Note: the PDK is modified. The flow below ran on ASAP7 with modified .lib files, in which the cells' delays, pin capacitances and power were randomly rescaled. The results are therefore not those of the original ASAP7. The other PDK files (.lef, .gds, wire RC) are unchanged.

[src/rtl/perceptron_trainer.sv]
// perceptron_trainer: buffers signed training samples, then runs perceptron
// learning epochs until an error-free epoch or the epoch limit is reached.
// Weights and bias saturate to the WW signed range; status is held at DONE.
module perceptron_trainer #(
  parameter int N_IN      = 2,
  parameter int XW        = 8,
  parameter int WW        = 16,
  parameter int DEPTH     = 8,
  parameter int LR        = 1,
  parameter int MAX_EPOCH = 16
) (
  input  logic                           clk,
  input  logic                           reset,
  input  logic                           s_valid,
  output logic                           s_ready,
  input  logic [N_IN*XW-1:0]             s_x,
  input  logic [1:0]                     s_t,
  input  logic                           flush,
  input  logic                           start,
  output logic                           busy,
  output logic                           done,
  output logic                           converged,
  output logic [$clog2(MAX_EPOCH+1)-1:0] epoch_count,
  output logic [$clog2(DEPTH+1)-1:0]     err_count,
  output logic [N_IN*WW-1:0]             w_out,
  output logic [WW-1:0]                  b_out
);

  localparam int CW = $clog2(DEPTH+1);
  localparam int EW = $clog2(MAX_EPOCH+1);
  localparam int IW = $clog2(DEPTH);
  // net width: products plus bias summed without overflow
  localparam int NW = XW + WW + $clog2(N_IN+1);
  // update width: weight plus LR*x before clamping, with headroom
  localparam int UW = XW + WW + $clog2(LR+1) + 1;

  localparam logic signed [UW-1:0] LR_U    = UW'(LR);
  localparam logic signed [UW-1:0] SAT_MAX = {{(UW-WW+1){1'b0}}, {(WW-1){1'b1}}};
  localparam logic signed [UW-1:0] SAT_MIN = ~SAT_MAX;

  localparam logic [2:0] S_IDLE   = 3'd0;
  localparam logic [2:0] S_EVAL   = 3'd1;
  localparam logic [2:0] S_UPDATE = 3'd2;
  localparam logic [2:0] S_CHECK  = 3'd3;
  localparam logic [2:0] S_DONE   = 3'd4;

  logic [2:0]                       state_q, state_d;
  logic [CW-1:0]                    count_q, count_d;
  logic [DEPTH-1:0][N_IN*XW-1:0]    xmem_q, xmem_d;
  logic [DEPTH-1:0]                 tmem_q, tmem_d;   // 1 = target -1
  logic [IW-1:0]                    idx_q, idx_d;
  logic                             err_q, err_d;
  logic [N_IN-1:0][WW-1:0]          w_q, w_d;
  logic [WW-1:0]                    b_q, b_d;
  logic [EW-1:0]                    epoch_q, epoch_d;
  logic [CW-1:0]                    errcnt_q, errcnt_d;
  logic                             conv_q, conv_d;

  logic [N_IN*XW-1:0]               cur_x;
  logic                             cur_tneg;
  logic [N_IN-1:0][NW-1:0]          prod;
  logic [N_IN-1:0][WW-1:0]          w_upd;
  logic [WW-1:0]                    b_upd;
  logic signed [WW-1:0]             b_s;
  logic signed [UW-1:0]             b_sum;
  logic signed [NW-1:0]             net;
  logic [EW-1:0]                    epoch_inc;
  logic                             ctl_state;
  logic                             last_idx;
  logic                             unused_t0;

  // Only the sign bit of the target encoding carries information
  assign unused_t0 = s_t[0];

  function automatic logic [WW-1:0] sat(input logic signed [UW-1:0] v);
    if (v > SAT_MAX)      sat = SAT_MAX[WW-1:0];
    else if (v < SAT_MIN) sat = SAT_MIN[WW-1:0];
    else                  sat = v[WW-1:0];
  endfunction

  assign cur_x     = xmem_q[idx_q];
  assign cur_tneg  = tmem_q[idx_q];
  assign b_s       = b_q;
  assign ctl_state = (state_q == S_IDLE) || (state_q == S_DONE);
  assign s_ready   = ctl_state && (count_q < CW'(DEPTH));
  assign last_idx  = (CW'(idx_q) == count_q - CW'(1));
  assign epoch_inc = epoch_q + EW'(1);

  // Per-input product for the net sum and the saturated learning step
  for (genvar i = 0; i < N_IN; i++) begin : g_lane
    logic signed [XW-1:0] xi;
    logic signed [WW-1:0] wi;
    logic signed [NW-1:0] p;
    logic signed [UW-1:0] step;
    logic signed [UW-1:0] sum;
    assign xi       = cur_x[i*XW +: XW];
    assign wi       = w_q[i];
    assign p        = NW'(xi) * NW'(wi);
    assign prod[i]  = p;
    assign step     = LR_U * UW'(xi);
    assign sum      = UW'(wi) + (cur_tneg ? -step : step);
    assign w_upd[i] = sat(sum);
  end

  assign b_sum = UW'(b_s) + (cur_tneg ? -LR_U : LR_U);
  assign b_upd = sat(b_sum);

  // Full-width net = bias + sum of x[i]*w[i]
  always_comb begin
    net = NW'(b_s);
    for (int i = 0; i < N_IN; i++) net = net + $signed(prod[i]);
  end

  // Loading, control and epoch sequencing
  always_comb begin
    state_d  = state_q;
    count_d  = count_q;
    xmem_d   = xmem_q;
    tmem_d   = tmem_q;
    idx_d    = idx_q;
    err_d    = err_q;
    w_d      = w_q;
    b_d      = b_q;
    epoch_d  = epoch_q;
    errcnt_d = errcnt_q;
    conv_d   = conv_q;
    case (state_q)
      S_IDLE, S_DONE: begin
        // flush beats a same-cycle sample and also clears done
        if (flush) begin
          count_d = '0;
          state_d = S_IDLE;
        end else if (s_valid && s_ready) begin
          xmem_d[count_q[IW-1:0]] = s_x;
          tmem_d[count_q[IW-1:0]] = s_t[1];
          count_d = count_q + CW'(1);
        end
        if (start) begin
          epoch_d  = '0;
          errcnt_d = '0;
          conv_d   = 1'b0;
          if (flush || count_q == '0) begin
            state_d = S_DONE;
          end else begin
            w_d     = '0;
            b_d     = '0;
            idx_d   = '0;
            state_d = S_EVAL;
          end
        end
      end
      S_EVAL: begin
        // y is -1 exactly when net is negative
        err_d   = net[NW-1] ^ cur_tneg;
        state_d = S_UPDATE;
      end
      S_UPDATE: begin
        if (err_q) begin
          w_d      = w_upd;
          b_d      = b_upd;
          errcnt_d = errcnt_q + CW'(1);
        end
        if (last_idx) begin
          state_d = S_CHECK;
        end else begin
          idx_d   = idx_q + IW'(1);
          state_d = S_EVAL;
        end
      end
      S_CHECK: begin
        epoch_d = epoch_inc;
        if (errcnt_q == '0) begin
          conv_d  = 1'b1;
          state_d = S_DONE;
        end else if (epoch_inc == EW'(MAX_EPOCH)) begin
          conv_d  = 1'b0;
          state_d = S_DONE;
        end else begin
          idx_d    = '0;
          errcnt_d = '0;
          state_d  = S_EVAL;
        end
      end
      default: state_d = S_IDLE;
    endcase
  end

  // State registers; reset clears everything including the buffer count
  always_ff @(posedge clk or negedge reset) begin
    if (!reset) begin
      state_q  <= S_IDLE;
      count_q  <= '0;
      xmem_q   <= '0;
      tmem_q   <= '0;
      idx_q    <= '0;
      err_q    <= 1'b0;
      w_q      <= '0;
      b_q      <= '0;
      epoch_q  <= '0;
      errcnt_q <= '0;
      conv_q   <= 1'b0;
    end else begin
      state_q  <= state_d;
      count_q  <= count_d;
      xmem_q   <= xmem_d;
      tmem_q   <= tmem_d;
      idx_q    <= idx_d;
      err_q    <= err_d;
      w_q      <= w_d;
      b_q      <= b_d;
      epoch_q  <= epoch_d;
      errcnt_q <= errcnt_d;
      conv_q   <= conv_d;
    end
  end

  assign busy        = (state_q == S_EVAL) || (state_q == S_UPDATE) || (state_q == S_CHECK);
  assign done        = (state_q == S_DONE);
  assign converged   = conv_q;
  assign epoch_count = epoch_q;
  assign err_count   = errcnt_q;
  assign w_out       = w_q;
  assign b_out       = b_q;

endmodule

[config.mk]
export PLATFORM = asap7
export DESIGN_NAME = perceptron_trainer
export DESIGN_NICKNAME = d
export VERILOG_FILES = /design/src/rtl/perceptron_trainer.sv
export SDC_FILE = /design/constraint.sdc
export NUM_CORES = 1
export LEC_CHECK = 0
export BC_NLDM_LIB_FILES = /design/modified/asap7sc7p5t_AO_RVT_FF_nldm_211120.lib /design/modified/asap7sc7p5t_INVBUF_RVT_FF_nldm_220122.lib /design/modified/asap7sc7p5t_OA_RVT_FF_nldm_211120.lib /design/modified/asap7sc7p5t_SIMPLE_RVT_FF_nldm_211120.lib /design/modified/asap7sc7p5t_SEQ_RVT_FF_nldm_220123.lib
export BUFFER_PORTS_ARGS = -buffer_cell BUFx2_ASAP7_75t_R
export CAP_MARGIN = 20
export CELL_PAD_IN_SITES_DETAIL_PLACEMENT = 1
export CELL_PAD_IN_SITES_GLOBAL_PLACEMENT = 1
export CORE_UTILIZATION = 46
export CORNER = BC
export DETAILED_ROUTE_END_ITERATION = 8
export PLACE_DENSITY_LB_ADDON = 0.12
export SLEW_MARGIN = 20
export SYNTH_ARGS = -nofsm -noshare
export SYNTH_HDL_FRONTEND = slang
export SYNTH_SLANG_ARGS = --single-unit
[constraint.sdc]
# times in ps, capacitances in fF
create_clock -name clk -period 535 [get_ports clk]
set_input_delay 107 -clock clk [delete_from_list [all_inputs] [get_ports clk]]
set_output_delay 107 -clock clk [all_outputs]
set_load 2 [all_outputs]
[asap7_excerpts/config.mk]
# From asap7/config.mk (excerpt)
# A value set with ?= is a default, which the design's own settings replace.
export DONT_USE_CELLS          = *x1p*_ASAP7* *xp*_ASAP7*
export DONT_USE_CELLS          += SDF* ICG*
export IO_PLACER_H             ?= M4
export IO_PLACER_V             ?= M5
export MIN_ROUTING_LAYER       ?= M2
export MIN_CLK_ROUTING_LAYER   ?= M4
export MAX_ROUTING_LAYER       ?= M7
[asap7_excerpts/tech.lef]
# From asap7/lef/asap7_tech_1x_201209.lef (excerpt)
LAYER M2
  TYPE ROUTING ;
  DIRECTION HORIZONTAL ;
  WIDTH 0.018 ;
  PITCH 0.045 0.036 ;
END M2
LAYER M3
  TYPE ROUTING ;
  DIRECTION VERTICAL ;
  PITCH 0.036 ;
  WIDTH 0.018 ;
END M3
LAYER M4
  TYPE ROUTING ;
  DIRECTION HORIZONTAL ;
  PITCH 0.048 ;
  WIDTH 0.024 ;
END M4
LAYER M5
  TYPE ROUTING ;
  DIRECTION VERTICAL ;
  PITCH 0.048 ;
  WIDTH 0.024 ;
END M5
LAYER M6
  TYPE ROUTING ;
  DIRECTION HORIZONTAL ;
  PITCH 0.064 ;
  WIDTH 0.032 ;
END M6
LAYER M7
  TYPE ROUTING ;
  DIRECTION VERTICAL ;
  PITCH 0.064 ;
  WIDTH 0.032 ;
  TYPE ROUTING ;
  DIRECTION VERTICAL ;
END M7
# From asap7/lef/asap7sc7p5t_28_R_1x_220121a.lef (excerpt)
SITE asap7sc7p5t
  CLASS CORE ;
  SIZE 0.054 BY 0.270 ;
END asap7sc7p5t
[asap7_excerpts/setRC.tcl]
# From asap7/setRC.tcl (excerpt)
# Resistance in kohm and capacitance in fF, per um of wire. Final timing uses extracted values instead.
set_layer_rc -layer M2 -resistance 4.62311E-02 -capacitance 1.84542E-01
set_layer_rc -layer M3 -resistance 3.63251E-02 -capacitance 1.53955E-01
set_layer_rc -layer M4 -resistance 2.03083E-02 -capacitance 1.89434E-01
set_layer_rc -layer M5 -resistance 1.93005E-02 -capacitance 1.71593E-01
set_layer_rc -layer M6 -resistance 1.18619E-02 -capacitance 1.76146E-01
set_layer_rc -layer M7 -resistance 1.25311E-02 -capacitance 1.47030E-01
set_wire_rc -signal -resistance 3.23151E-02 -capacitance 1.73323E-01
set_wire_rc -clock -resistance 5.13971E-02 -capacitance 1.44549E-01
[asap7_excerpts/modified/cells.lib]
/* Modified .lib (not the original ASAP7 values) */
/* Excerpt of the modified library that the flow read. Cells: for some kinds of gate, the type with
   the most instances after synthesis (run 1). It also covers part of the worst setup path after
   layout (run 1). Delay tables are given for some arcs of that path, cut to the rows and columns
   near its slews and loads. Further tables are examples, with their first few index points only.
   Units and nominal conditions, the same in each file, are given once. Other cells, attributes and
   tables are omitted. */
/* /design/modified/asap7sc7p5t_AO_RVT_FF_nldm_211120.lib (modified) */
library (asap7sc7p5t_AO_RVT_FF_nldm_211120) {
  delay_model : table_lookup;
  capacitive_load_unit (1,ff);
  leakage_power_unit : "1pW";
  time_unit : "1ps";
  voltage_unit : "1V";
  input_threshold_pct_fall : 50;
  input_threshold_pct_rise : 50;
  nom_voltage : 0.77;
  output_threshold_pct_fall : 50;
  output_threshold_pct_rise : 50;
  slew_lower_threshold_pct_fall : 10;
  slew_lower_threshold_pct_rise : 10;
  slew_upper_threshold_pct_fall : 90;
  slew_upper_threshold_pct_rise : 90;
  lu_table_template (delay_template_7x7_x1) {
    variable_1 : input_net_transition;
    variable_2 : total_output_net_capacitance;
  }
  cell (AO21x1_ASAP7_75t_R) {
    area : 0.08748;
    leakage_power () {
      value : 45.9285;
    }
    pin (Y) {
      direction : output;
      function : "(A1 * A2) + (B)";
    }
    pin (A1) {
      direction : input;
      capacitance : 0.514607;
    }
    pin (A2) {
      direction : input;
      capacitance : 0.526364;
    }
    pin (B) {
      direction : input;
      capacitance : 0.526604;
    }
  }
  cell (AO31x2_ASAP7_75t_R) {
    area : 0.23328;
    pin (Y) {
      direction : output;
      function : "(A1 * A2 * A3) + (B)";
      timing () {
        related_pin : "A2";
        timing_sense : positive_unate;
        timing_type : combinational;
        cell_rise (delay_template_7x7_x1) {
          index_1 ("5, 10, 20");
          index_2 ("1.44, 2.88");
          values ( \
            "11.354, 13.1923", \
            "12.0642, 13.9023", \
            "13.4338, 15.2972" \
          );
        }
      }
    }
    pin (A1) {
      direction : input;
      capacitance : 1.02639;
    }
    pin (A2) {
      direction : input;
      capacitance : 0.960866;
    }
    pin (A3) {
      direction : input;
      capacitance : 0.952508;
    }
    pin (B) {
      direction : input;
      capacitance : 0.826656;
    }
  }
}
/* /design/modified/asap7sc7p5t_INVBUF_RVT_FF_nldm_220122.lib (modified) */
library (asap7sc7p5t_INVBUF_RVT_FF_nldm_211120) {
  lu_table_template (delay_template_7x7_x1) {
    variable_1 : input_net_transition;
    variable_2 : total_output_net_capacitance;
  }
  power_lut_template (power_template_7x7_x1) {
    variable_1 : input_transition_time;
    variable_2 : total_output_net_capacitance;
  }
  cell (BUFx2_ASAP7_75t_R) {
    area : 0.0729;
    leakage_power () {
      value : 75.6714;
    }
    pin (Y) {
      direction : output;
      function : "A";
    }
    pin (A) {
      direction : input;
      capacitance : 0.542419;
    }
  }
  cell (BUFx6f_ASAP7_75t_R) {
    area : 0.1458;
    pin (Y) {
      direction : output;
      function : "A";
      timing () {
        related_pin : "A";
        timing_sense : positive_unate;
        timing_type : combinational;
        cell_fall (delay_template_7x7_x1) {
          index_1 ("10, 20");
          index_2 ("5.76, 11.52, 23.04");
          values ( \
            "12.287, 14.5509, 18.5296", \
            "14.8295, 17.0519, 21.0284" \
          );
        }
      }
    }
    pin (A) {
      direction : input;
      capacitance : 1.25317;
    }
  }
  cell (INVx1_ASAP7_75t_R) {
    area : 0.04374;
    leakage_power () {
      value : 18.2651;
    }
    pin (Y) {
      direction : output;
      function : "!A";
      timing () {
        related_pin : "A";
        timing_sense : negative_unate;
        timing_type : combinational;
        cell_rise (delay_template_7x7_x1) {
          index_1 ("5, 10, 20");
          index_2 ("1.44, 2.88, 5.76");
          values ( \
            "6.67921, 10.2823, 17.3889", \
            "8.24607, 11.8329, 18.9765", \
            "10.8613, 15.1098, 22.2572" \
          );
        }
      }
      internal_power () {
        related_pin : "A";
        rise_power (power_template_7x7_x1) {
          index_1 ("5, 10, 20");
          index_2 ("0.72, 1.44");
          values ( \
            "0.195142, 0.200979", \
            "0.187889, 0.191401", \
            "0.190422, 0.191795" \
          );
        }
      }
    }
    pin (A) {
      direction : input;
      capacitance : 0.533298;
    }
  }
}
/* /design/modified/asap7sc7p5t_OA_RVT_FF_nldm_211120.lib (modified) */
library (asap7sc7p5t_OA_RVT_FF_nldm_211120) {
  lu_table_template (delay_template_7x7_x1) {
    variable_1 : input_net_transition;
    variable_2 : total_output_net_capacitance;
  }
  cell (OA211x2_ASAP7_75t_R) {
    area : 0.11664;
    pin (Y) {
      direction : output;
      function : "(A1 * B * C) + (A2 * B * C)";
      timing () {
        related_pin : "A1";
        timing_sense : positive_unate;
        timing_type : combinational;
        cell_fall (delay_template_7x7_x1) {
          index_1 ("10, 20");
          index_2 ("1.44, 2.88");
          values ( \
            "19.1732, 21.4674", \
            "20.9406, 23.2208" \
          );
        }
      }
    }
    pin (A1) {
      direction : input;
      capacitance : 0.514108;
    }
    pin (A2) {
      direction : input;
      capacitance : 0.541898;
    }
    pin (B) {
      direction : input;
      capacitance : 0.415166;
    }
    pin (C) {
      direction : input;
      capacitance : 0.424898;
    }
  }
  cell (OA21x2_ASAP7_75t_R) {
    area : 0.10206;
    leakage_power () {
      value : 63.9322;
    }
    pin (Y) {
      direction : output;
      function : "(A1 * B) + (A2 * B)";
    }
    pin (A1) {
      direction : input;
      capacitance : 0.587439;
    }
    pin (A2) {
      direction : input;
      capacitance : 0.616065;
    }
    pin (B) {
      direction : input;
      capacitance : 0.604505;
    }
  }
}
/* /design/modified/asap7sc7p5t_SIMPLE_RVT_FF_nldm_211120.lib (modified) */
library (asap7sc7p5t_SIMPLE_RVT_FF_nldm_250407) {
  lu_table_template (delay_template_7x7) {
    variable_1 : input_net_transition;
    variable_2 : total_output_net_capacitance;
  }
  power_lut_template (power_template_7x7) {
    variable_1 : input_transition_time;
    variable_2 : total_output_net_capacitance;
  }
  cell (AND3x1_ASAP7_75t_R) {
    area : 0.08748;
    cell_leakage_power : 34.8204;
    leakage_power () {
      value : 34.8204;
    }
    pin (Y) {
      direction : output;
      function : "(A * B * C)";
      timing () {
        related_pin : "C";
        timing_sense : positive_unate;
        timing_type : combinational;
        cell_rise (delay_template_7x7) {
          index_1 ("10, 20, 40");
          index_2 ("0.72, 1.44");
          values ( \
            "11.3946, 13.0588", \
            "12.1617, 13.8314", \
            "13.267, 14.9834" \
          );
        }
      }
    }
    pin (A) {
      direction : input;
      capacitance : 0.529191;
    }
    pin (B) {
      direction : input;
      capacitance : 0.496082;
    }
    pin (C) {
      direction : input;
      capacitance : 0.522788;
    }
  }
  cell (FAx1_ASAP7_75t_R) {
    area : 0.20412;
    cell_leakage_power : 75.6236;
    leakage_power () {
      value : 75.6236;
    }
    pin (CON) {
      direction : output;
      function : "(!A * !B) + (!A * !CI) + (!B * !CI)";
      internal_power () {
        related_pin : "CI";
        rise_power (power_template_7x7) {
          index_1 ("5, 10, 20");
          index_2 ("0.72, 1.44");
          values ( \
            "0.563796, 0.567679", \
            "0.555499, 0.561588", \
            "0.542444, 0.551325" \
          );
        }
      }
    }
    pin (SN) {
      direction : output;
      function : "(A * B * !CI) + (A * !B * CI) + (!A * B * CI) + (!A * !B * !CI)";
      timing () {
        related_pin : "CI";
        timing_sense : non_unate;
        timing_type : combinational;
        cell_fall (delay_template_7x7) {
          index_1 ("10, 20");
          index_2 ("0.72, 1.44, 2.88, 5.76");
          values ( \
            "24.8742, 33.141, 49.4124, 81.6197", \
            "27.4735, 35.8244, 52.1626, 84.4268" \
          );
        }
      }
    }
    pin (A) {
      direction : input;
      capacitance : 2.12501;
    }
    pin (B) {
      direction : input;
      capacitance : 2.33166;
    }
    pin (CI) {
      direction : input;
      capacitance : 1.71734;
    }
  }
  cell (NAND2x1_ASAP7_75t_R) {
    area : 0.08748;
    cell_leakage_power : 31.3998;
    leakage_power () {
      value : 31.3998;
    }
    pin (Y) {
      direction : output;
      function : "(!A) + (!B)";
      timing () {
        related_pin : "B";
        timing_sense : negative_unate;
        timing_type : combinational;
        cell_fall (delay_template_7x7) {
          index_1 ("5, 10");
          index_2 ("2.88, 5.76, 11.52");
          values ( \
            "5.54874, 8.93258, 15.6565", \
            "6.41851, 9.81064, 16.5558" \
          );
        }
      }
    }
    pin (A) {
      direction : input;
      capacitance : 0.873974;
    }
    pin (B) {
      direction : input;
      capacitance : 0.875246;
    }
  }
  cell (NOR2x1_ASAP7_75t_R) {
    area : 0.08748;
    cell_leakage_power : 21.1015;
    leakage_power () {
      value : 21.1015;
    }
    pin (Y) {
      direction : output;
      function : "(!A * !B)";
      timing () {
        related_pin : "A";
        timing_sense : negative_unate;
        timing_type : combinational;
        cell_rise (delay_template_7x7) {
          index_1 ("5, 10, 20");
          index_2 ("0.72, 1.44");
          values ( \
            "4.87375, 6.23068", \
            "5.74918, 7.14942", \
            "6.87701, 8.54648" \
          );
        }
      }
    }
    pin (A) {
      direction : input;
      capacitance : 0.838869;
    }
    pin (B) {
      direction : input;
      capacitance : 0.850226;
    }
  }
  cell (OR3x1_ASAP7_75t_R) {
    area : 0.08748;
    cell_leakage_power : 56.7892;
    leakage_power () {
      value : 56.7892;
    }
    pin (Y) {
      direction : output;
      function : "(A) + (B) + (C)";
      timing () {
        related_pin : "C";
        timing_sense : positive_unate;
        timing_type : combinational;
        cell_fall (delay_template_7x7) {
          index_1 ("10, 20");
          index_2 ("2.88, 5.76, 11.52, 23.04");
          values ( \
            "19.4943, 24.7387, 34.4482, 53.4238", \
            "20.6963, 25.9452, 35.664, 54.6248" \
          );
        }
      }
    }
    pin (A) {
      direction : input;
      capacitance : 0.601399;
    }
    pin (B) {
      direction : input;
      capacitance : 0.564132;
    }
    pin (C) {
      direction : input;
      capacitance : 0.594567;
    }
  }
  cell (TIEHIx1_ASAP7_75t_R) {
    area : 0.04374;
    cell_leakage_power : 0.527556;
    leakage_power () {
      value : 0.527556;
    }
    pin (H) {
      direction : output;
      function : "1";
    }
  }
  cell (XNOR2x2_ASAP7_75t_R) {
    area : 0.16038;
    cell_leakage_power : 108.055;
    leakage_power () {
      value : 108.055;
    }
    pin (Y) {
      direction : output;
      function : "(A * B) + (!A * !B)";
    }
    pin (A) {
      direction : input;
      capacitance : 0.887437;
    }
    pin (B) {
      direction : input;
      capacitance : 0.831759;
    }
  }
  cell (XOR2x2_ASAP7_75t_R) {
    area : 0.16038;
    pin (Y) {
      direction : output;
      function : "(A * !B) + (!A * B)";
      timing () {
        related_pin : "B";
        timing_sense : non_unate;
        timing_type : combinational;
        cell_rise (delay_template_7x7) {
          index_1 ("5, 10");
          index_2 ("1.44, 2.88, 5.76");
          values ( \
            "15.6792, 17.4072, 20.3642", \
            "16.7588, 18.4917, 21.4414" \
          );
        }
      }
    }
    pin (A) {
      direction : input;
      capacitance : 0.816577;
    }
    pin (B) {
      direction : input;
      capacitance : 0.887027;
    }
  }
}
/* /design/modified/asap7sc7p5t_SEQ_RVT_FF_nldm_220123.lib (modified) */
library (asap7sc7p5t_SEQ_RVT_FF_nldm_220123) {
  lu_table_template (delay_template_7x7) {
    variable_1 : input_net_transition;
    variable_2 : total_output_net_capacitance;
  }
  power_lut_template (passive_power_template_7x1) {
    variable_1 : input_transition_time;
  }
  cell (DFFASRHQNx1_ASAP7_75t_R) {
    area : 0.37908;
    leakage_power () {
      value : 85.802;
    }
    pin (QN) {
      direction : output;
      function : "IQN";
      timing () {
        related_pin : "CLK";
        timing_sense : non_unate;
        timing_type : rising_edge;
        cell_fall (delay_template_7x7) {
          index_1 ("5, 10, 20, 40");
          index_2 ("0.72, 1.44");
          values ( \
            "37.6181, 41.6539", \
            "39.1962, 43.2372", \
            "42.0825, 46.1171", \
            "46.3571, 50.3883" \
          );
        }
      }
    }
    pin (CLK) {
      direction : input;
      capacitance : 0.352206;
      internal_power () {
        when : "(!D * !RESETN * !SETN * !QN)";
        rise_power (passive_power_template_7x1) {
          index_1 ("5, 10");
          values ( \
            "0.44823, 0.441744" \
          );
        }
      }
    }
    pin (D) {
      direction : input;
      capacitance : 0.4364;
    }
    pin (RESETN) {
      direction : input;
      capacitance : 0.562036;
    }
    pin (SETN) {
      direction : input;
      capacitance : 0.815122;
    }
    ff (IQN,IQNN) {
      clear : "!SETN";
      clocked_on : "CLK";
      next_state : "!D";
      preset : "!RESETN";
    }
  }
}
Results with the modified .lib:
# Word level (Yosys, flattened, before mapping)
# Cells that the tools add are included.
# classes
addsub	12
n_mul	2
magnitude_cmp	10
n_eq_ne	14
n_mux	53
bitwise_logic	2
n_reduce_logical	22
# op_table
operator	n
$mux 16	11
$bwmux 128	1
$mux 32	3
$add 16x26->26	3
$gt 26x16->1 const B	3
$lt 26x16->1 const B	3
$mux 26	3
$pmux 32 s2	1
$neg 8->26	2
$bmux 16 s3	1
$demux 16 s3	1
$mul 8x16->24	2
$pmux 16 s2	1
$mux 3	10
$add 25x24->26	1
$add 16x24->25	1
$mux 4	6
$ne 2x2->1 const B	6
$pmux 3 s4	1
$pmux 4 s3	1
$pmux 5 s2	1
$pmux 3 s3	1
$add 4x1->4 const B	2
$bwmux 8	1
other kinds (32)	49
# word_totals
regBits	205
in_bits	23
output_inout_bits	61
word_cells	134

# Logic depth before layout (Yosys ltp)
# Gate-level depths: netlist (run 1).
# depth
depth_word	10
ltp_mapped	32
ltp_nobuf	29

# Worst setup path before layout (run 1)
# No wires, ideal clock.
# synth_timing
kind	reg2reg
startpoint	reg idx_q[1]
endpoint	reg err_q
setup_time_ps	15.0
t_arrival_ps	577.2
required_ps	520.0
path_slack_ps	-57.2
path_stages_with_launch	33
n_path_buf	4
synth_period_minus_slack_ps	592.2
path_cell_list	DFFASRHQNx1 BUFx3 BUFx6f BUFx2 NAND2x1 OA211x2 OR3x1 BUFx2 AND3x1 FAx1 INVx1 FAx1 INVx1 FAx1 INVx1 FAx1 INVx1 FAx1 INVx1 FAx1 XOR2x2 OR3x1 OAI22x1 MAJx2 OA21x2 OA21x2 OA21x2 AO221x1 INVx1 OR3x1 AND3x1 AO31x2 AO31x2
# synth_via
elab_chain_len	6
elab_cells_between_ends	9
classes_between	add/sub: 2; mul: 2; mux: 4; bitwise: 1
# synth_rtl
item	line	source
start, declared	51	logic [IW-1:0] idx_q, idx_d;
start signal, assigned	207	idx_q <= idx_d;
$bmux 16 s3	81	assign cur_x = xmem_q[idx_q];
$mux 16 (implied by the code)	81	
$mul 8x16->24	98	assign p = NW'(xi) * NW'(wi);
$add 16x24->25	111	for (int i = 0; i < N_IN; i++) net = net + $signed(prod[i]);
$add 25x24->26	111	
$xor 1x1->1 (*)	154	err_d = net[NW-1] ^ cur_tneg;
end signal, assigned	208	err_q <= err_d;
end, declared	52	logic err_q, err_d;
# Mark *: on every way between the ends. The rest lies on a longest branch, timed or not. The select of a mux whose other input is x is not followed.
# A chain may end at the register's enable or synchronous reset.

# Final worst setup path (run 1)
# layout_timing
startpoint	reg idx_q[0]
endpoint	reg err_q
# The elaborated chain is that of the path after synthesis.

# The excerpt's cells in the synthesized netlist (run 1)
# synth_cell_usage
cell_type	n	total_area_um2
INVx1	518	22.657
FAx1	246	50.214
AND3x1	224	19.596
NAND2x1	213	18.633
DFFASRHQNx1	205	77.711
AO21x1	166	14.522
BUFx2	149	10.862
NOR2x1	125	10.935
OA21x2	111	11.329
XNOR2x2	110	17.642
OR3x1	96	8.398
OA211x2	92	10.731
XOR2x2	39	6.255
BUFx6f	4	0.583
AO31x2	3	0.700
TIEHIx1	1	0.044
other types (32)	358	43.361
total	2660	324.172

# Worst setup path after layout (run 1), arc by arc
# Loads are pin plus wire capacitance. Wire resistance can move a delay away from a plain table lookup.
# layout_path_start
kind	reg2reg
launch_clk_at_ps	48.8
# layout_path_arcs
cell_type	arc	edges	input_wire_delay_ps	input_transition_ps	fanout	output_load_fF	cell_delay_ps
DFFASRHQNx1	CLK to QN	rise to fall	0.0	10.4	2	1.32	42.6
BUFx3	A to Y	fall to fall	0.1	18.7	3	5.56	16.3
BUFx6f	A to Y	fall to fall	0.3	11.4	5	10.69	13.6
BUFx4	A to Y	fall to fall	2.2	13.3	5	5.28	19.2
OA211x2	A1 to Y	fall to fall	0.4	10.7	2	1.99	20.1
OR3x1	C to Y	fall to fall	0.1	10.4	9	8.68	27.7
BUFx3	A to Y	fall to fall	3.4	38.0	3	2.59	18.3
NAND2x1	B to Y	fall to rise	0.3	7.3	2	3.01	7.5
XNOR2x2	A to Y	rise to fall	0.6	13.7	2	1.83	18.0
XOR2x2	B to Y	fall to rise	0.1	6.4	2	2.00	16.5
NAND2x1	B to Y	rise to fall	0.3	7.3	3	5.47	8.5
BUFx3	A to Y	fall to fall	0.4	17.1	3	3.63	14.8
(+7 left out)	-	-	-	-	-	-	-
INVx1	A to Y	fall to rise	0.1	17.8	1	1.77	11.2
FAx1	CI to SN	rise to fall	0.1	14.3	2	1.88	39.0
AOI22x1	A1 to Y	fall to rise	0.2	37.0	2	1.15	13.1
OA211x2	B to Y	rise to rise	0.1	15.1	1	0.64	16.8
AND4x1	D to Y	rise to rise	0.1	6.8	1	0.59	13.6
AND5x1	E to Y	rise to rise	0.0	6.0	2	2.14	21.2
AND5x1	B to Y	rise to rise	0.5	13.1	4	3.45	22.6
OR3x1	B to Y	rise to rise	0.7	18.3	1	0.65	9.6
AO21x1	A1 to Y	rise to rise	0.1	5.2	2	1.92	11.4
AND3x1	C to Y	rise to rise	0.1	10.6	1	1.25	12.6
AO31x2	A3 to Y	rise to rise	0.1	7.8	1	1.19	11.4
AO31x2	A2 to Y	rise to rise	0.1	7.0	1	0.93	11.0
# layout_capture
t_arrival_ps	624.5
required_ps	572.7
path_slack_ps	-51.8

Results with the modified .lib:
==> results of run 1 <==
through the flow:
stage	setup WS, ps	instances	hold slack, ps	setup TNS [ps]	utilization
final	-51.8	3393	38.6	-59.2	0.534
after global placement	-50.4	3325	36.9	-50.4	0.515
after global routing	-69.5	3393	40.1	-238	0.534
after CTS	-48.0	3375	38.8	-60.5	0.529
after floorplan	-41.5	2864	35.8	-41.5	-
after detailed placement	-62.9	3325	38.6	-62.9	0.515
cells in the mapped netlist, types with 2 or more instances:
library cell    n
OA211x2        92
BUFx2         149
OR4x1          26
AO211x2         7
AND3x1        224
AND5x1          8
NAND2x1       213
NOR3x1         15
NOR2x1        125
XNOR2x2       110
AO31x2          3
OR3x1          96
OAI21x1        37
NAND3x1         6
AOI21x1        21
OR3x2           2
INVx1         518
INVx2           3
BUFx3          15
OR2x2          22
BUFx6f          4
OA31x2          6
AO32x1         20
OA21x2        111
AOI22x1        17
MAJx2          34
FAx1          246
DFFASRHQNx1   205
BUFx4f          3
AO222x2         3
AND2x2         49
AOI211x1        4
AO22x1          8
OA22x2          8
AO21x1        166
AND4x1         20
AOI221x1        2
OAI22x1         4
AO221x1         9
XOR2x2         39
OR5x1           3
critical path: cells and delay by family (launching register included):
family,cells,cell delay [ps]
AND/OR/NAND/NOR,8,123
XOR/XNOR,2,35
adder cells (fa/ha/maj),5,161
AO/OA/AOI/OAI,6,84
buffers and inverters,8,118
flip-flops,1,43
flip-flops by register name (all words and copies together) (netlist names):
name and flops:
xmem_q 128, g_lane.wi 32, b_out 16, tmem_q 8
epoch_count 5, count_q 4, err_count 4, idx_q 3
state_q 3, converged 1, err_q 1
logic make-up after synthesis:
kind of cell | share of synthesized area
and+or+nand+nor | 0.226
buffers and inverters | 0.112
AOI/OAI and AO/OA | 0.179
adders and majority gates | 0.169
DFF | 0.240
xor gates and xnor gates | 0.0743
other | 0.000135
metal layers:
metal	wire, um	global-route usage	vias up
M7	0	0	-
M6	0	0	0
M5	191	0.0187	0
M4	828	0.0210	132
M3	4850	0.293	1469
M2	3220	0.303	15100
M1	-	-	8804
cell usage in the layout (no fill, tap or decap), types with 6 or more instances in the layout:
master	count
OA21x2	111
AND4x1	20
TIEHIx1	205
OR4x1	26
OA22x2	8
BUFx4f	6
AOI22x1	17
OR3x2	15
AND2x2	47
BUFx3	295
BUFx16f	12
AO32x1	20
AO221x1	8
AND5x1	8
OR3x1	83
OA31x2	6
AND3x1	221
XOR2x2	39
INVx1	516
OR2x2	22
MAJx2	34
OA211x2	92
BUFx12f	6
NAND3x1	6
AO21x1	166
NAND2x1	211
DFFASRHQNx1	205
AO22x1	8
BUFx2	82
NOR3x1	11
FAx1	246
XNOR2x2	110
AO211x2	7
BUFx6f	37
OAI21x1	37
NOR2x1	124
AOI21x1	21
final cells by class:
cell class / count / area (sq um) / share of cell area
Timing Repair Buffer: 432 / 40.7 / 0.109
Multi-Input combinational cell: 1762 / 212 / 0.566
Clock buffer: 14 / 4.17 / 0.0111
Tie cell: 205 / 8.97 / 0.0240
Clock inverter: 7 / 0.744 / 0.00199
Tap cell: 246 / 7.17 / 0.0192
Inverter: 522 / 23.0 / 0.0614
Sequential cell: 205 / 77.7 / 0.208
worst max-delay path by stage:
| stage | from | to | cells after the start |
|---|---|---|---|
| global placement | idx_q[0]$_DFFE_PN0P_ | err_q$_DFFE_PN0P_ | 26 |
| global route | idx_q[0]$_DFFE_PN0P_ | err_q$_DFFE_PN0P_ | 32 |
| detailed placement | idx_q[0]$_DFFE_PN0P_ | err_q$_DFFE_PN0P_ | 31 |
| finish | idx_q[0]$_DFFE_PN0P_ | err_q$_DFFE_PN0P_ | 29 |
| floorplan | idx_q[1]$_DFFE_PN0P_ | err_q$_DFFE_PN0P_ | 32 |
| CTS | idx_q[0]$_DFFE_PN0P_ | err_q$_DFFE_PN0P_ | 31 |
timing repair:
action,CTS,global route
endpoints found under the hold margin,0,0
cloned,6,2
pin swaps,39,25
setup buffers,23,12
resized for setup,39,12
endpoints found under the setup margin,1,23
==> metrics, run 1 <==
Setup WS post-layout -51.8 ps; GP Congestion 0.612; fin area 374 sq um; Mapped Area 324 sq um; fraction of layout cells with a size suffix above 1 0.310; Final Hold Violating Endpoints 0; Worst Path Required around 570 ps; worst r2r src idx_q[0]$_DFFE_PN0P_; CP arrival 624 ps; Area contributors post-synth DFFASRHQNx1 24%, FAx1 15%, INVx1 7.0%; wire per inst roughly 2.7 um; hold path endpoint xmem_q[10]$_DFFE_PN0P_; Yosys reg bits 205; clock tree buffer depth 3; Inserted Clock Buffers 13; DIE AREA slightly above 800 sq um; routed vias/inst 7.50; nets@finish ~3400; Root Buffer Master BUFx8; Core Footprint between 700 and 800 sq um; most used flip-flop cell after synthesis DFFASRHQNx1; Yosys top cell area share 0.240; Hold Path Origin xmem_q[10]$_DFFE_PN0P_; CP peak stage delay 43 ps; worst reg-to-reg path cell count 29; HPWL after DPL ~7000 um; Fill cells 5193; total grt overflow 0; final worst path period share 1.10; Worst-Skew Late Latency between 50 and 60 ps; CP max-delay cell DFFASRHQNx1; first-pass GRT wire length 13700 um; Post-Syn Area per Cell 0.122 sq um; via count 25500; CTS tree built; count of input and output buffers 82; row cnt 98; FMAX 1.70 GHz; clock transition at the registers of the reported paths 12 ps; CP most frequent cell FAx1; Total GRT Usage 0.131; clock skew 6.17 ps; crit-path max FO 9; max-slew violation count 0; R2R Setup Slk -52 ps; slew margin rel. 0.476; area grow syn2layout 15.5%; maxcap violations 0; die height around 29 um; fin crit period roughly 590 ps; area post-placement approximately 360 sq um; Synth area leader DFFASRHQNx1; DR iter-0 viols roughly 670; largest net degree at the start of global routing between 100 and 150; vias in the first global route approximately 24000; asr flop ratio synth 1.00; failing checks setup timing; IO Pins 84; Post-Syn Instances 2660; Setup crit start kind flip-flop; final setup fails 3; sequential share of the synthesized area 0.240; Worst Setup End Kind flip-flop; clock tree sinks ~200; WL final a little over 9000 um; die width around 29 um; Initial DRT Pass Iterations 5; synth unique cells 48; RSZ-0062 raised after global routing true; Post-CTS Hold Fix Bufs 0; Min-Delay Path Depth 1; DRC 0; post-route ant nets 0; Starting Density 0.462; status complete, but fails checks; H-tree levels 1; Crit Path Class flip-flop to flip-flop; worst-margin pin slew around 170 ps; hold crit path type flip-flop to flip-flop; # diodes 0; worst r2r dst err_q$_DFFE_PN0P_; Synth Warn # 1
Power of run 1 is left out: the tool's default activity adds up to more than one toggle a clock period on the data nets, which glitch-free logic cannot reach.
==> run 2, diff against run 1 <==
--- a/config.mk
+++ b/config.mk
@@ -6,13 +6,14 @@
 export NUM_CORES = 1
 export LEC_CHECK = 0
 export BC_NLDM_LIB_FILES = /design/modified/asap7sc7p5t_AO_RVT_FF_nldm_211120.lib /design/modified/asap7sc7p5t_INVBUF_RVT_FF_nldm_220122.lib /design/modified/asap7sc7p5t_OA_RVT_FF_nldm_211120.lib /design/modified/asap7sc7p5t_SIMPLE_RVT_FF_nldm_211120.lib /design/modified/asap7sc7p5t_SEQ_RVT_FF_nldm_220123.lib
-export BUFFER_PORTS_ARGS = -buffer_cell BUFx2_ASAP7_75t_R
 export CAP_MARGIN = 20
 export CELL_PAD_IN_SITES_DETAIL_PLACEMENT = 1
 export CELL_PAD_IN_SITES_GLOBAL_PLACEMENT = 1
-export CORE_UTILIZATION = 46
+export CORE_MARGIN = 1
+export CORE_UTILIZATION = 47
 export CORNER = BC
 export DETAILED_ROUTE_END_ITERATION = 8
+export DONT_BUFFER_PORTS = 1
 export PLACE_DENSITY_LB_ADDON = 0.12
 export SLEW_MARGIN = 20
 export SYNTH_ARGS = -nofsm -noshare
Results with the modified .lib:
==> metrics, run 2 (same netlist as run 1, synthesis figures left out) <==
Finished Layout Cells 3350 (-1.3%); clock tree sinks 205 (unchanged); fin crit period 594 ps (+7.70 ps); max-slew violation count 0 (unchanged); routed vias/inst 7.51 (about the same); CP peak stage delay 51 ps (+9 ps); Setup WS post-layout -59.5 ps (-7.70 ps); via count 25100 (-1.2%); first-pass GRT wire length 13800 um (+1.0%); nets@finish 3371 (-1.1%); M3 routed WL 4780 um (-1.5%); slew margin rel. 0.127 (-0.349); DRC 0 (unchanged); Inserted Clock Buffers 14 (+1); worst hold slack 35.9 ps (-2.70 ps); Setup crit start idx_q[1]$_DFFE_PN0P_; most flop-heavy register xmem_q; CP most frequent cell FAx1; fraction of layout cells with a size suffix above 1 0.298 (-0.0110); vias in the first global route 24300 (+0.46%); IO Pins 84 (unchanged); failing checks setup timing; RSZ-0062 raised after global routing true; count of input and output buffers 0 (-100%); row cnt 96 (-2.0%); H-tree levels 1 (unchanged); CTS tree built; Initial DRT Pass Iterations 6 (+1); Final Hold Violating Endpoints 0 (unchanged); largest net degree at the start of global routing 206 (+86%); worst-margin pin slew 279 ps (+112 ps); number of flip-flops in the largest register 128 (unchanged); crit-path max FO 17 (+8); final worst path period share 1.11 (+0.0144); clock skew 4.97 ps (-1.21 ps); CP arrival 631 ps (+7 ps); total grt overflow 0 (unchanged); clock tree buffer depth 3 (unchanged); Worst Setup End Kind flip-flop; most common cell after layout, fill and taps aside INVx1; clock transition at the registers of the reported paths 11 ps (about the same); Crit Path Class flip-flop to flip-flop; CP max-delay cell FAx1; die width 28.3 um (-0.99%); M4 WL post-DR 942 um (+14%); post-route ant nets 0 (unchanged); wire per inst 2.71 um (+1.0%); # diodes 0 (unchanged); Total GRT Usage 0.136 (+0.00497); Core Footprint 679 sq um (-3.2%); Setup crit start kind flip-flop; commonest non-fill, non-tap cells in the layout 514 x INVx1, 333 x BUFx3, 246 x FAx1; dpl cells 3267 (-1.7%); DR iter-0 viols 637 (-5.1%); Worst-Skew Late Latency 52 ps (about the same); Worst Path Required 572 ps (about the same); Root Buffer Master BUFx8; area grow syn2layout 15.1%; WL final 9060 um (-0.26%); GP Congestion 0.619 (+1.1%); maxcap violations 0 (unchanged); final setup fails 8 (+5); hold crit path type input port to asynchronous set/reset pin; worst r2r src idx_q[1]$_DFFE_PN0P_; HPWL after DPL 6960 um (-0.90%); die height 28.3 um (-0.99%); Starting Density 0.478 (+0.0155); status complete, but fails checks; FMAX 1.68 GHz (-1.3%); M2 Routed Length 3090 um (-3.9%); DIE AREA 799 sq um (-2.0%)
==> run 2: changes by cell type in the layout (fill, tap and decap cells not counted), sizes merged <==
cell     previous run  this run
CKINVDC             1         3
INV               528       527
NOR3               15        17
BUF               446       405
==> run 2: path summary, 6_finish.rpt <==
kind	cells past startpoint	endpoint	slack [ps]
setup / recovery	29	err_q$_DFFE_PN0P_	-59
max in group asynchronous	1	g_lane[0].wi[10]$_DFFE_PN0P_	395
min in group clk	2	xmem_q[120]$_DFFE_PN0P_	42
hold / removal	0	xmem_q[61]$_DFFE_PN0P_	36
hold reg to reg	2	xmem_q[120]$_DFFE_PN0P_	42
setup reg to reg	29	err_q$_DFFE_PN0P_	-59
==> run 2: per-stage QoR <==
stage | setup WS (ps) | setup TNS, ps | instance area (sq um) | utilization
after floorplan | -41.5 | -41.5 | 334 | -
after global placement | -54.8 | -59.2 | 358 | 0.527
after detailed placement | -64.3 | -79.6 | 358 | 0.527
after CTS | -49.7 | -49.7 | 371 | 0.546
after global routing | -75.1 | -284 | 373 | 0.550
final | -59.5 | -67.0 | 373 | 0.550
==> run 2: layout make-up <==
class / instances / area, sq um
tap: 241 / 7.03
timing repair inverter: 1 / 0.0875
clock buffer: 16 / 4.49
inverter: 522 / 23.1
clock inverter: 7 / 1.25
fill: 5053 / 306
sequential: 205 / 77.7
timing repair buffer: 389 / 38.7
multi-input combinational: 1764 / 212
tie: 205 / 8.97
==> run 2: timing repair <==
item,in CTS,in global routing
endpoints found under the setup margin,17,18
gates resized for setup,49,8
hold buffers,0,0
gates cloned,8,2
endpoints found under the hold margin,0,0
pin swaps,46,49
setup buffers,42,5
==> run 2: layer usage <==
metal / share of wire / GRT usage / vias to the layer above
M7: 0 / 0.000140 / -
M5: 0.026 / 0.0234 / 4
M1: - / - / 8732
M4: 0.10 / 0.0289 / 140
M2: 0.34 / 0.305 / 14800
M3: 0.53 / 0.302 / 1477
M6: 0.00099 / 0.00101 / 2
==> run 2: worst max-delay path, delay by kind of cell, from the launching register on <==
family | cells | cell delay [ps]
fa+ha+maj | 6 | 209
compound gates | 8 | 124
buf+inv | 9 | 114
simple gates | 5 | 59
flops | 1 | 40
xor+xnor | 1 | 15
Power of run 2 is left out for the same reason.
